===== config.mk =====
export PLATFORM = asap7
export DESIGN_NAME = instr_sequencer_flat
export DESIGN_NICKNAME = d
export VERILOG_FILES = /design/src/rtl/instr_sequencer_if.sv /design/src/rtl/instr_sequencer.sv /design/src/flat_wrapper.sv
export SDC_FILE = /design/constraint.sdc
export NUM_CORES = 1
export LEC_CHECK = 0
export ABC_AREA = 1
export ABC_CLOCK_PERIOD_IN_PS = 490
export BUFFER_PORTS_ARGS = -buffer_cell BUFx2_ASAP7_75t_R
export CAP_MARGIN = 5
export CORE_MARGIN = 1.5
export CORE_UTILIZATION = 50
export CORNER = WC
export CTS_BUF_LIST = BUFx4_ASAP7_75t_R BUFx8_ASAP7_75t_R
export CTS_CLUSTER_DIAMETER = 15
export DETAILED_ROUTE_END_ITERATION = 16
export MAX_ROUTING_LAYER = M5
export PLACE_DENSITY = 0.8
export SETUP_SLACK_MARGIN = 30.0
export SYNTH_ARGS = -nofsm -noshare
export SYNTH_HDL_FRONTEND = slang
export SYNTH_SLANG_ARGS = --single-unit
export TNS_END_PERCENT = 50

===== constraint.sdc =====
# times in ps, capacitances in fF
create_clock -name clk -period 490 [get_ports clk]
set_input_delay 24.5 -clock clk [delete_from_list [all_inputs] [get_ports clk]]
set_output_delay 24.5 -clock clk [all_outputs]
set_load 5 [all_outputs]

===== src/rtl/instr_sequencer_if.sv =====
// Instruction-memory fetch bus between the sequencer (master) and instruction memory (slave).
// The request/address pair is held by the master until the slave acknowledges.
interface instr_sequencer_if #(
  parameter int PC_WIDTH = 32
);
  logic                imem_req;
  logic [PC_WIDTH-1:0] imem_addr;
  logic                imem_ack;
  logic [31:0]         imem_rdata;

  modport master (
    output imem_req,
    output imem_addr,
    input  imem_ack,
    input  imem_rdata
  );

  modport slave (
    input  imem_req,
    input  imem_addr,
    output imem_ack,
    output imem_rdata
  );
endinterface


===== src/rtl/instr_sequencer.sv =====
// Fetch/decode/execute/writeback controller for the 8-bit datapath: owns the PC and drives regfile/ALU controls.
// Optional macro BRANCH_EN adds opcodes 06 (j) and 07 (beq); without it they are illegal.
module instr_sequencer #(
  parameter int                  PC_WIDTH      = 32,
  parameter int                  PC_STEP       = 4,
  parameter logic [PC_WIDTH-1:0] RESET_PC      = '0,
  parameter int                  FETCH_TIMEOUT = 15
) (
  input  logic                     clk,
  input  logic                     reset,
  input  logic                     start,
  instr_sequencer_if.master        imem,
  output logic [2:0]               out1addr,
  output logic [2:0]               out2addr,
  output logic [2:0]               inaddr,
  output logic                     rf_we,
  output logic [2:0]               alu_select,
  output logic [7:0]               imm_value,
  output logic                     imm_sel,
  output logic                     sub_sel,
  input  logic                     alu_zero,
  output logic                     busy,
  output logic                     halted,
  output logic [1:0]               error
);

  localparam logic [2:0] S_IDLE   = 3'd0;
  localparam logic [2:0] S_FETCH  = 3'd1;
  localparam logic [2:0] S_DECODE = 3'd2;
  localparam logic [2:0] S_EXEC   = 3'd3;
  localparam logic [2:0] S_WB     = 3'd4;
  localparam logic [2:0] S_HALT   = 3'd5;
  localparam logic [2:0] S_ERROR  = 3'd6;

  localparam logic [7:0] OP_LOADI = 8'h00;
  localparam logic [7:0] OP_MOV   = 8'h01;
  localparam logic [7:0] OP_ADD   = 8'h02;
  localparam logic [7:0] OP_SUB   = 8'h03;
  localparam logic [7:0] OP_AND   = 8'h04;
  localparam logic [7:0] OP_OR    = 8'h05;
`ifdef BRANCH_EN
  localparam logic [7:0] OP_J     = 8'h06;
  localparam logic [7:0] OP_BEQ   = 8'h07;
`endif
  localparam logic [7:0] OP_HALT  = 8'hFF;

  localparam logic [2:0] ALU_FWD = 3'b000;
  localparam logic [2:0] ALU_ADD = 3'b001;
  localparam logic [2:0] ALU_AND = 3'b010;
  localparam logic [2:0] ALU_OR  = 3'b011;

  localparam logic [1:0] ERR_NONE    = 2'b00;
  localparam logic [1:0] ERR_ILLEGAL = 2'b01;
  localparam logic [1:0] ERR_TIMEOUT = 2'b10;

  localparam logic [PC_WIDTH-1:0] STEP         = PC_WIDTH'(PC_STEP);
  localparam logic [7:0]          TIMEOUT_LAST = 8'(FETCH_TIMEOUT - 1);

  logic [2:0]          state_reg, state_next;
  logic [PC_WIDTH-1:0] pc_reg, pc_next;
  logic [31:0]         ir_reg, ir_next;
  logic [7:0]          cnt_reg, cnt_next;
  logic [1:0]          err_reg, err_next;

  logic [7:0]          opcode;
  logic                op_legal;
  logic                op_halt;
  logic [2:0]          dec_alu;
  logic                dec_imm;
  logic                dec_sub;
  logic [PC_WIDTH-1:0] pc_inc;
  logic                ctrl_active;

`ifdef BRANCH_EN
  logic                op_branch;
  logic                op_beq;
  logic [PC_WIDTH-1:0] br_sext;
  logic [PC_WIDTH-1:0] br_target;
  logic                br_taken;
`endif

  assign opcode = ir_reg[31:24];
  assign pc_inc = pc_reg + STEP;

  always_comb begin
    op_legal = 1'b1;
    op_halt  = 1'b0;
    dec_alu  = ALU_FWD;
    dec_imm  = 1'b0;
    dec_sub  = 1'b0;
`ifdef BRANCH_EN
    op_branch = 1'b0;
    op_beq    = 1'b0;
`endif
    case (opcode)
      OP_LOADI: dec_imm = 1'b1;
      OP_MOV:   dec_alu = ALU_FWD;
      OP_ADD:   dec_alu = ALU_ADD;
      OP_SUB: begin
        dec_alu = ALU_ADD;
        dec_sub = 1'b1;
      end
      OP_AND:   dec_alu = ALU_AND;
      OP_OR:    dec_alu = ALU_OR;
      OP_HALT:  op_halt = 1'b1;
`ifdef BRANCH_EN
      OP_J:     op_branch = 1'b1;
      // beq compares by subtracting the two register operands in the ALU
      OP_BEQ: begin
        op_branch = 1'b1;
        op_beq    = 1'b1;
        dec_alu   = ALU_ADD;
        dec_sub   = 1'b1;
      end
`endif
      default:  op_legal = 1'b0;
    endcase
  end

`ifdef BRANCH_EN
  // Offset is in instructions; the multiply is truncated, so wrap is modulo 2^PC_WIDTH
  assign br_sext   = {{(PC_WIDTH-8){ir_reg[23]}}, ir_reg[23:16]};
  assign br_target = pc_inc + (br_sext * STEP);
  assign br_taken  = !op_beq || alu_zero;
`endif

  always_comb begin
    state_next = state_reg;
    pc_next    = pc_reg;
    ir_next    = ir_reg;
    cnt_next   = cnt_reg;
    err_next   = err_reg;
    case (state_reg)
      S_IDLE: begin
        if (start) begin
          state_next = S_FETCH;
          cnt_next   = '0;
        end
      end
      S_FETCH: begin
        // An ack arriving in the last allowed cycle still wins over the timeout
        if (imem.imem_ack) begin
          ir_next    = imem.imem_rdata;
          state_next = S_DECODE;
        end else begin
          cnt_next = cnt_reg + 8'd1;
          if (cnt_reg == TIMEOUT_LAST) begin
            state_next = S_ERROR;
            err_next   = ERR_TIMEOUT;
          end
        end
      end
      S_DECODE: begin
        if (!op_legal) begin
          state_next = S_ERROR;
          err_next   = ERR_ILLEGAL;
        end else if (op_halt) begin
          state_next = S_HALT;
        end else begin
          state_next = S_EXEC;
        end
      end
      S_EXEC: begin
`ifdef BRANCH_EN
        if (op_branch) begin
          pc_next    = br_taken ? br_target : pc_inc;
          state_next = S_FETCH;
          cnt_next   = '0;
        end else begin
          state_next = S_WB;
        end
`else
        state_next = S_WB;
`endif
      end
      S_WB: begin
        pc_next    = pc_inc;
        state_next = S_FETCH;
        cnt_next   = '0;
      end
      S_HALT:  state_next = S_HALT;
      S_ERROR: state_next = S_ERROR;
      default: state_next = S_IDLE;
    endcase
  end

  always_ff @(posedge clk or negedge reset) begin
    if (!reset) begin
      state_reg <= S_IDLE;
      pc_reg    <= RESET_PC;
      ir_reg    <= '0;
      cnt_reg   <= '0;
      err_reg   <= ERR_NONE;
    end else begin
      state_reg <= state_next;
      pc_reg    <= pc_next;
      ir_reg    <= ir_next;
      cnt_reg   <= cnt_next;
      err_reg   <= err_next;
    end
  end

  // Datapath controls are only meaningful while an instruction is in flight
  assign ctrl_active = (state_reg == S_DECODE) || (state_reg == S_EXEC) || (state_reg == S_WB);

  assign out1addr   = ctrl_active ? ir_reg[2:0]   : 3'b000;
  assign out2addr   = ctrl_active ? ir_reg[10:8]  : 3'b000;
  assign inaddr     = ctrl_active ? ir_reg[18:16] : 3'b000;
  assign imm_value  = ctrl_active ? ir_reg[7:0]   : 8'h00;
  assign alu_select = ctrl_active ? dec_alu       : ALU_FWD;
  assign imm_sel    = ctrl_active && dec_imm;
  assign sub_sel    = ctrl_active && dec_sub;

  assign rf_we  = (state_reg == S_WB);
  assign busy   = (state_reg == S_FETCH) || ctrl_active;
  assign halted = (state_reg == S_HALT);
  assign error  = err_reg;

  assign imem.imem_req  = (state_reg == S_FETCH);
  assign imem.imem_addr = pc_reg;

  // Instruction bits with no decoded meaning, plus alu_zero when branches are compiled out
  logic unused_bits;
`ifdef BRANCH_EN
  assign unused_bits = ^{ir_reg[15:11]};
`else
  assign unused_bits = ^{alu_zero, ir_reg[23:19], ir_reg[15:11]};
`endif

endmodule

===== src/flat_wrapper.sv =====
// flat-port wrapper written by rule: the top's interface ports become plain ports
module instr_sequencer_flat 
#(
  parameter int                  PC_WIDTH      = 32,
  parameter int                  PC_STEP       = 4,
  parameter logic [PC_WIDTH-1:0] RESET_PC      = '0,
  parameter int                  FETCH_TIMEOUT = 15
)
  (clk, reset, start, out1addr, out2addr, inaddr, rf_we, alu_select, imm_value, imm_sel, sub_sel, alu_zero, busy, halted, error, imem_imem_req, imem_imem_addr, imem_imem_ack, imem_imem_rdata);
  instr_sequencer_if #(.PC_WIDTH(PC_WIDTH)) imem_i ();
  input  logic clk;
  input  logic reset;
  input  logic start;
  output logic [2:0] out1addr;
  output logic [2:0] out2addr;
  output logic [2:0] inaddr;
  output logic rf_we;
  output logic [2:0] alu_select;
  output logic [7:0] imm_value;
  output logic imm_sel;
  output logic sub_sel;
  input  logic alu_zero;
  output logic busy;
  output logic halted;
  output logic [1:0] error;
  output wire logic [$bits(imem_i.imem_req)-1:0] imem_imem_req;
  output wire logic [$bits(imem_i.imem_addr)-1:0] imem_imem_addr;
  input wire logic [$bits(imem_i.imem_ack)-1:0] imem_imem_ack;
  input wire logic [$bits(imem_i.imem_rdata)-1:0] imem_imem_rdata;
  assign imem_imem_req = imem_i.imem_req;
  assign imem_imem_addr = imem_i.imem_addr;
  assign imem_i.imem_ack = imem_imem_ack;
  assign imem_i.imem_rdata = imem_imem_rdata;
  instr_sequencer #(.PC_WIDTH(PC_WIDTH), .PC_STEP(PC_STEP), .RESET_PC(RESET_PC), .FETCH_TIMEOUT(FETCH_TIMEOUT)) u_core (.clk(clk), .reset(reset), .start(start), .imem(imem_i), .out1addr(out1addr), .out2addr(out2addr), .inaddr(inaddr), .rf_we(rf_we), .alu_select(alu_select), .imm_value(imm_value), .imm_sel(imm_sel), .sub_sel(sub_sel), .alu_zero(alu_zero), .busy(busy), .halted(halted), .error(error));
endmodule

==> results.py, run 1 <==
metrics = {
    "outcome": {
        "status": "finished, final reports clean",
    },
    "power_and_ir_drop": {
        "seqPwrFrac_pct": 30.5,
        "ir_drop_v": 0.00381,
        "p_leak_uw": 0.813,
        "p_clk_share_pct": 14.8,
        "p_sw_share_pct": 42.8,
        "powerDensity_nw_per_um2": 7660,
        "switchingPower_uw": 243,
        "power.internal_uw": 324,
        "pwr-share-comb_pct": 54.7,
    },
    "place": {
        "port_buffers": 82,
        "gp_congestion": 0.602,
        "hpwlAfterDp_um": 832,
    },
    "setup_path": {
        "reg2reg_slack_ps": 31,
        "slowest_delay_ps": 113,
        "criticalPathCategory": "flop to primary output",
        "worstPathArrival_ps": 438,
        "crit_path_max_fanout": 5,
        "worst_ep_required_time_ps": 466,
        "startpoint_type": "flop",
        "path_buf_inv": 3,
        "path_cells": "NAND3x2 > INVx6 > AO21x2 > INVx5 > NOR2x2 > AO21x2 > BUFx6f",
        "cp-end-kind": "primary output",
        "crit_family": "flip-flops",
        "critPathMostFrequentCell": "AO21x2",
        "cp_slowest_cell": "DFFASRHQNx1",
    },
    "synthesis": {
        "syn_avg_cell_area_um2": 0.143,
        "ys_ff_latch": 65,
        "syn-cell-area_um2": 56.2,
        "netlist_instances": 394,
        "ys_seq_area_share_pct": 43.8,
        "synth_warnings": 1,
        "synth.distinct_cells": 36,
    },
    "timing": {
        "clock_skew_ps": 5.53,
        "hold_viol_final": 0,
        "finalSetupTns_ps": 0,
        "finalCriticalPeriod_ps": 462,
        "fmax_mhz": 2160,
        "rsz0062_at_grt": "true",
        "setup_violations": 0,
        "final_max_slew_viol_count": 0,
        "fin_crit_sh_pct": 94.3,
        "worst_pin_slew_ps": 124,
        "slew_headroom_pct": 61.3,
    },
    "detailed_routing": {
        "drc": 0,
        "routed_via_density": 5.88,
        "drt-initial-drc-count": 102,
        "drt_wl_total_mm": 1.14,
        "dr.pass1.iters": 4,
        "wl_per_cell_um": 1.67,
        "antenna_left": 0,
        "vias": 4005,
    },
    "final_layout": {
        "fill_cells": 515,
        "area_growth_pct": 32.0,
        "largest_reg_flops": 30,
        "final_common_cell": "BUFx2",
        "nets": 639,
        "drive_gt1_share_pct": 41.3,
        "layout_common_cells": "BUFx2 (116), DFFASRHQNx1 (65), TIEHIx1 (65), INVx1 (59), NAND2x1 (49)",
        "final_core_util_pct": 68.3,
        "antennaDiodeCount": 0,
    },
    "clock_network": {
        "clockRootBuffer": "BUFx4",
        "clk_pin_slew_ps": 30,
        "clock-sinks": 65,
        "cts_max_level": 3,
        "cts_tree": "done",
        "clk_latency_ps": 89,
        "ctsLongestPathBuffers": 2,
        "cts_buffers": 9,
    },
    "global_route": {
        "first_global_vias": 3969,
        "grt_pass1_wl_mm": 1.82,
        "gr-total-overflow": 0,
        "grtUsageTotal_pct": 9.96,
        "grt_max_degree": 46,
    },
    "die": {
        "rows": 38,
        "fp.coreArea_um2": 109,
        "die_x_um": 13.6,
        "dieArea_um2": 185,
        "ios": 97,
        "start_util_pct": 51.8,
        "die_y_um": 13.6,
    },
    "hold_path": {
        "hp-class": "primary input to asynchronous set/reset pin",
    },
    "flow_run": {
        "drv_cap": 0,
    },
}
## cell type report
cell class	instances	area, µm²	area share, %
Clock buffer	14	1.57	2.12
Tap cell	76	2.22	2.99
Multi-Input combinational cell	246	27.4	37.0
Tie cell	68	2.97	4.01
Inverter	67	3.18	4.28
Sequential cell	65	24.6	33.2
Timing Repair Buffer	145	12.2	16.4
## kinds of logic after synthesis
logic type                Yosys count  synth area share (%)
other                               2                 0.156
and+or+nand+nor                   168                  31.1
xor gates and xnor gates           20                  5.78
DFF                                65                  43.8
AOI/OAI and AO/OA                  58                  10.9
buffers and inverters              81                  8.22
## what timing repair did
item / in CTS / in global routing
hold endpoints to repair: 67 / 0
hold buffers: 47 / 0
setup buffers: 8 / 0
setup endpoints to repair: 22 / 26
pin swaps: 1 / 2
gates cloned: 0 / 0
## final timing paths
| kind | start | endpoint | depth (start not counted) |
|---|---|---|---|
| min in group clk | imem_imem_ack | u_core.ir_reg[25] | 3 |
| worst min-delay path | reset | u_core.imem.imem_addr[23] | 4 |
| max in group asynchronous | reset | u_core.ir_reg[30] | 4 |
| worst min register to register | u_core.error[1] | u_core.error[1] | 1 |
| worst max register to register | u_core.state_reg[0] | u_core.cnt_reg[6] | 8 |
| worst max-delay path | u_core.state_reg[0] | alu_select[0] | 7 |
## worst register-to-register path, stage delays in order, from the launching register on
cell,delay (ps)
DFFASRHQNx1,113
BUFx3,44
BUFx2,37
NAND2x1,35
AO21x1,61
AND2x4,51
NOR2x2,27
NAND2x1,22
AND3x2,43
## Yosys cell counts (all sizes together)
master	number	share of area, %
AND2	13	2.1
AND3	21	3.4
AND4	4	0.73
AND5	1	0.21
AO21	14	2.2
AO32	1	0.21
AOI21	13	2.7
AOI211	1	0.31
BUF	14	2.6
DFFASRHQN	65	44
INV	67	5.6
NAND2	53	8.7
NAND3	15	5.0
NOR2	52	8.7
NOR3	5	1.7
OA21	22	4.0
OAI21	7	1.5
OR3	2	0.31
OR4	2	0.36
TIEHI	1	0.078
TIELO	1	0.078
XOR2	20	5.8
## power groups by stage
stage | clock (µW) | sequential (µW) | combinational (µW)
floorplan | 0 | 171 | 217
global placement | 0 | 173 | 253
detailed placement | 0 | 174 | 256
CTS | 85.2 | 171 | 280
global route | 89.2 | 175 | 324
finish | 84.3 | 173 | 311
## through the flow
step / worst slack, ps / area [µm²] / std cells / hold slack [ps] / power [µW]
after detailed placement: 51.2 / 66.7 / 612 / 64.9 / 430
after global routing: 8.54 / 74.2 / 681 / 4.04 / 589
after global placement: 59.7 / 66.7 / 612 / 64.7 / 426
after floorplan: 30.3 / 59.3 / 460 / -3.75 / 388
after CTS: 24.4 / 72.8 / 681 / 5.43 / 536
final: 27.7 / 74.2 / 681 / 4.25 / 568
## layer usage
layer  global-route usage (%)  up-vias  share of wire, %  routed length, µm
M2                       16.6     2172                36                404
M3                       15.4      215                50                571
M5                       3.38        0               5.4                 61
M6                          -        0                 0                  0
M7                          -        -                 0                  0
M1                          -     1557                 -                  -
M4                       2.11       61               8.9                101
No activity file was read; power rests on OpenSTA's default activity.
==> inputs of run 2 (changes only) <==
- ABC_CLOCK_PERIOD_IN_PS: 490 -> 410
- BUFFER_PORTS_ARGS: -buffer_cell BUFx2_ASAP7_75t_R -> default
- DONT_BUFFER_PORTS: default -> 1
- PLACE_DENSITY: 0.8 -> 0.75
- clock period: 490 -> 410 ps (I/O delays scaled with it)
==> run 2 against run 1 <==
Compared with the run above: critical path depth is the same; hold slack gained 1.5 ps; the run now ends with setup timing unresolved; sequential share of layout area fell by 0.31 points; clock skew is 1.2 ps higher; largest power group unchanged; design area is 0.94% higher; first-iteration DRC count down 25%; die area did not move; sequential power increased by 18%; non-clock buffer count shrank 6; clock power rose by 21%; sequential cell count unchanged.
==> results.py, run 2 (synthesis gave the netlist of run 1 again) <==
metrics = {
    "outcome": {
        "status": "complete, but fails checks",
        "violations": "setup timing",
    },
    "global_route": {
        "grtUsageTotal_pct": 10.5,
        "grt_max_degree": 66,
        "first_global_vias": 3877,
        "gr-total-overflow": 0,
        "grt_busiest_layer": "M2",
        "grt_use_m2_pct": 17.0,
        "grt_pass1_wl_mm": 1.88,
        "grtUsagem3_pct": 16.2,
        "grt_use_m4_pct": 3.09,
    },
    "timing": {
        "worst_pin_slew_ps": 158,
        "setup_violations": 37,
        "rsz0062_at_grt": "true",
        "fmax_mhz": 2180,
        "final_max_slew_viol_count": 0,
        "fin_crit_sh_pct": 112,
        "clock_skew_ps": 6.70,
        "slew_headroom_pct": 50.5,
        "worst_slack_ps": -48.5,
        "finalSetupTns_ps": -943,
        "finalCriticalPeriod_ps": 458,
        "hold_viol_final": 0,
    },
    "final_layout": {
        "largest_reg_flops": 30,
        "postLayoutCellArea_um2": 74.9,
        "final_common_cell": "BUFx2",
        "layout_common_cells": "BUFx2 (114), DFFASRHQNx1 (65), TIEHIx1 (65), INVx1 (56), NAND2x1 (45)",
        "area_growth_pct": 33.2,
        "antennaDiodeCount": 0,
        "seq_area_um2": 24.6,
        "drive_gt1_share_pct": 43.0,
        "nets": 633,
        "fill_cells": 506,
        "layoutNonFillerInstCount": 676,
        "multi_input_area_um2": 28.3,
    },
    "clock_network": {
        "cts_max_level": 3,
        "clk_latency_ps": 91,
        "cts_buffers": 9,
        "clock-sinks": 65,
        "clk_pin_slew_ps": 33,
        "clockRootBuffer": "BUFx4",
        "ctsLongestPathBuffers": 2,
        "cts_tree": "done",
    },
    "setup_path": {
        "slowest_delay_ps": 113,
        "critPathMostFrequentCell": "INVx4",
        "startpoint_type": "flop",
        "worstPathArrival_ps": 438,
        "path_cells": "INVx4 > NAND3x2 > INVx6 > AO21x2 > INVx4 > BUFx12f > NOR2x2",
        "crit_path_max_fanout": 8,
        "reg2reg_from": "u_core.state_reg[1]",
        "r2r-end": "u_core.cnt_reg[6]",
        "crit_family": "flip-flops",
        "reg2reg_slack_ps": -28,
        "worst_ep_required_time_ps": 390,
        "path_buf_inv": 4,
        "cp-end-kind": "primary output",
        "cp_slowest_cell": "DFFASRHQNx1",
        "reg2regPathDepth": 9,
        "criticalPathCategory": "flop to primary output",
    },
    "detailed_routing": {
        "routed_via_density": 6.07,
        "drt_wl_total_mm": 1.21,
        "drt-initial-drc-count": 76,
        "dr.pass1.iters": 4,
        "wl_per_cell_um": 1.78,
        "drc": 0,
        "antenna_left": 0,
        "vias": 4102,
    },
    "flow_run": {
        "drv_cap": 0,
    },
    "power_and_ir_drop": {
        "powerDensity_nw_per_um2": 9120,
        "p_leak_uw": 0.804,
        "ir_drop_v": 0.00591,
    },
    "hold_path": {
        "min_to": "u_core.state_reg[0]",
        "worstHoldStart": "start",
        "min_path_cells": 4,
        "hp-class": "primary input to flop",
    },
    "die": {
        "ios": 97,
        "rows": 38,
        "die_y_um": 13.6,
        "dieArea_um2": 185,
        "die_x_um": 13.6,
        "start_util_pct": 51.8,
        "fp.coreArea_um2": 109,
    },
    "place": {
        "dpl_cell_area_um2": 63.3,
        "port_buffers": 0,
        "hpwlAfterDp_um": 802,
        "dpl.cell_count": 562,
        "gp_congestion": 0.591,
    },
}
==> run 2: changes by cell type in the layout (fill, tap and decap cells not counted), moves of 3 or more <==
cell | previous run | this run
NAND2x2 | 4 | 8
INVx2 | 5 | 8
BUFx4 | 12 | 9
INVx1 | 59 | 56
NOR2x2 | 15 | 19
BUFx8 | 2 | 5
NOR2x1 | 37 | 33
NAND2x1 | 49 | 45
==> run 2: cell type report <==
class,instances,area share [%]
clock buffer,12,1.93
sequential,65,32.9
tie,68,3.97
inverter,67,4.36
clock inverter,3,0.234
multi-input combinational,246,37.8
timing repair buffer,139,15.8
tap,76,2.96
==> run 2: tightest hold or removal path, cell delays in order <==
cell and delay, ps:
BUFx2 23, INVx1 16, AND3x2 46, AOI21x1 16
==> run 2: metrics by stage <==
step	power (µW)	worst slack (ps)	util (%)	hold WS, ps
2_1_floorplan	468	-41.2	-	-7.75
3_3_place_gp	492	7.66	58.3	-4.24
3_5_place_dp	496	3.38	58.3	-4.39
4_1_cts	652	-44.8	66.9	3.66
5_1_grt	706	-61.3	69.0	0.301
6_report	683	-48.5	69.0	5.79
==> run 2: worst max path at each step <==
stage	start	end	slack [ps]	cells after the start
after floorplan	u_core.state_reg[0]	out1addr[0]	-41	7
after detailed placement	u_core.state_reg[0]	u_core.cnt_reg[6]	3	9
final	u_core.state_reg[2]	out1addr[1]	-48	7
after global placement	u_core.state_reg[0]	u_core.cnt_reg[6]	8	9
after global routing	u_core.state_reg[2]	out1addr[1]	-61	7
after CTS	u_core.state_reg[0]	out1addr[1]	-45	6
==> run 2: timing repair <==
item / in CTS / in global routing
hold buffers: 73 / 0
endpoints found under the hold margin: 90 / 0
pin swaps: 6 / 16
setup endpoints to repair: 68 / 79
setup buffers: 9 / 17
==> run 2: power breakdown <==
| part | switching, µW | internal (µW) | total (µW) | leakage [µW] |
|---|---|---|---|---|
| clock | 50.3 | 51.4 | 102 | 0.0269 |
| sequential | 37.9 | 167 | 205 | 0.142 |
| combinational | 215 | 161 | 376 | 0.634 |
| total | 303 | 379 | 683 | 0.804 |
==> run 2: routing by layer <==
| metal | wire [µm] | part of all wire (%) |
|---|---|---|
| M7 | 0 | 0 |
| M6 | 0 | 0 |
| M5 | 58 | 4.8 |
| M4 | 114 | 9.5 |
| M3 | 602 | 50 |
| M2 | 431 | 36 |
==> inputs of run 3 (changes only) <==
- CORE_MARGIN: 1.5 -> default
- CTS_CLUSTER_SIZE: default -> 40
==> run 3 against run 2 <==
Compared with the run above: the flow still finishes with violations (setup timing); sequential cell count did not move; clock-buffer cell count fell by 3; hold slack worse by 0.86 ps; worst setup slack improved by 3.9 ps; non-clock buffer count grew 10; register-to-register slack worse by 3 ps; sequential share of layout area shrank 0.62 points; critical endpoint unchanged; highest routed layer unchanged.
==> results.py, run 3 (synthesis gave the netlist of run 1 again) <==
metrics = {
    "detailed_routing": {
        "routed_via_density": 6.02,
        "drt_wl_total_mm": 1.22,
        "dr.pass1.iters": 4,
        "drt-initial-drc-count": 72,
        "wl_per_cell_um": 1.77,
        "antenna_left": 0,
        "drc": 0,
        "vias": 4136,
    },
    "timing": {
        "hold_viol_final": 0,
        "finalSetupTns_ps": -914,
        "fmax_mhz": 2200,
        "slew_headroom_pct": 57.7,
        "worst_slack_ps": -44.6,
        "clock_skew_ps": 6.78,
        "finalCriticalPeriod_ps": 455,
        "final_max_slew_viol_count": 0,
        "setup_violations": 49,
        "rsz0062_at_grt": "true",
        "fin_crit_sh_pct": 111,
        "worst_pin_slew_ps": 135,
    },
    "setup_path": {
        "criticalPathCategory": "flop to primary output",
        "worst_ep_required_time_ps": 390,
        "reg2reg_from": "u_core.state_reg[1]",
        "critPathLaunch": "u_core.state_reg[1]",
        "crit_path_max_fanout": 7,
        "reg2reg_slack_ps": -31,
        "endpoint": "out1addr[1]",
        "worstPathArrival_ps": 434,
        "cp-end-kind": "primary output",
        "startpoint_type": "flop",
        "reg2regPathDepth": 10,
        "r2r-end": "u_core.cnt_reg[6]",
    },
    "clock_network": {
        "cts_max_level": 3,
        "ctsLongestPathBuffers": 2,
        "cts_buffers": 9,
        "cts_tree": "done",
        "clockRootBuffer": "BUFx4",
        "clk_pin_slew_ps": 35,
        "clock-sinks": 65,
        "clk_latency_ps": 92,
    },
    "final_layout": {
        "layout_common_cells": "BUFx2 (119), DFFASRHQNx1 (65), TIEHIx1 (65), INVx1 (55), NAND2x1 (45)",
        "fill_cells": 489,
        "drive_gt1_share_pct": 45.2,
        "largest_reg_flops": 30,
        "final_core_util_pct": 70.6,
        "final_common_cell": "BUFx2",
        "antennaDiodeCount": 0,
        "layoutNonFillerInstCount": 687,
        "nets": 643,
        "area_growth_pct": 35.8,
    },
    "outcome": {
        "violations": "setup timing",
        "status": "complete, but fails checks",
    },
    "power_and_ir_drop": {
        "ir_drop_v": 0.00480,
        "powerDensity_nw_per_um2": 9170,
        "p_leak_uw": 0.839,
    },
    "global_route": {
        "grt_max_degree": 66,
        "grtUsageTotal_pct": 12.1,
        "first_global_vias": 4078,
        "grt_use_m2_pct": 19.1,
        "gr-total-overflow": 0,
        "grt_pass1_wl_mm": 1.93,
        "grt_use_m4_pct": 3.03,
        "grt_busiest_layer": "M3",
        "grtUsagem3_pct": 20.0,
    },
    "die": {
        "dieArea_um2": 159,
        "ios": 97,
        "die_y_um": 12.6,
        "rows": 38,
        "fp.coreArea_um2": 108,
        "die_x_um": 12.6,
        "start_util_pct": 52.0,
    },
    "place": {
        "port_buffers": 0,
        "hpwlAfterDp_um": 777,
        "gp_congestion": 0.615,
        "dpl.cell_count": 562,
    },
    "hold_path": {
        "hp-class": "primary input to flop",
        "worstHoldStart": "start",
    },
    "flow_run": {
        "drv_cap": 0,
    },
}
run 3: changes by cell type in the layout (fill, tap and decap cells not counted), moves of 2 or more:
cell    change
AND3x2      +2
BUFx2       +5
BUFx6f      +3
BUFx8       -3
INVx5       +4
NOR2x1      -4
NOR2x2      +4
run 3: power by group:
| group | switching (µW) | internal (µW) |
|---|---|---|
| Combinational | 222 | 176 |
| Sequential | 38.1 | 167 |
| Clock | 58.7 | 37.0 |
run 3: worst min path at each step:
| stage | slack [ps] | endpoint | cells after the start |
|---|---|---|---|
| after floorplan | -8 | u_core.cnt_reg[0] | 0 |
| after global placement | -6 | u_core.imem.imem_addr[12] | 0 |
| after detailed placement | -6 | u_core.imem.imem_addr[12] | 0 |
| after CTS | 0.4 | u_core.ir_reg[26] | 4 |
| after global routing | 3 | u_core.ir_reg[25] | 4 |
| final | 5 | u_core.state_reg[0] | 4 |
run 3: layout make-up:
class / instances / area, µm² / share of cell area (%)
clock inverters: 7 / 0.554 / 0.726
well taps: 76 / 2.22 / 2.90
flip-flops and latches: 65 / 24.6 / 32.3
clock buffers: 9 / 0.919 / 1.20
repair buffers: 149 / 13.0 / 17.1
tie cells: 68 / 2.97 / 3.90
inverters: 67 / 3.32 / 4.36
multi-input cells: 246 / 28.7 / 37.6
run 3: critical path: stages (launching register included):
cell and delay (ps):
DFFASRHQNx1 122, BUFx3 48, INVx2 15, AO21x2 45
INVx5 27, BUFx6f 37, NOR2x2 46
run 3: what timing repair did:
action / CTS / global route
endpoints found under the hold margin: 92 / 1
hold buffers: 71 / 1
cloned: 0 / 0
setup buffers: 15 / 22
pin swaps: 13 / 19
endpoints found under the setup margin: 52 / 80
run 3: metrics by stage:
step	worst slack, ps	power, µW	hold slack [ps]	instance area [µm²]
after CTS	-44.1	650	0.388	73.0
after floorplan	-41.2	468	-7.75	59.6
after detailed placement	0.576	495	-5.80	63.4
final	-44.6	700	4.94	76.3
after global placement	6.70	491	-5.50	63.4
after global routing	-59.8	722	2.83	76.3
run 3: routing by layer:
layer	vias up	routed length (µm)
M1	1567	-
M2	2240	411
M3	270	640
M4	59	118
M5	0	49
M6	0	0
M7	-	0
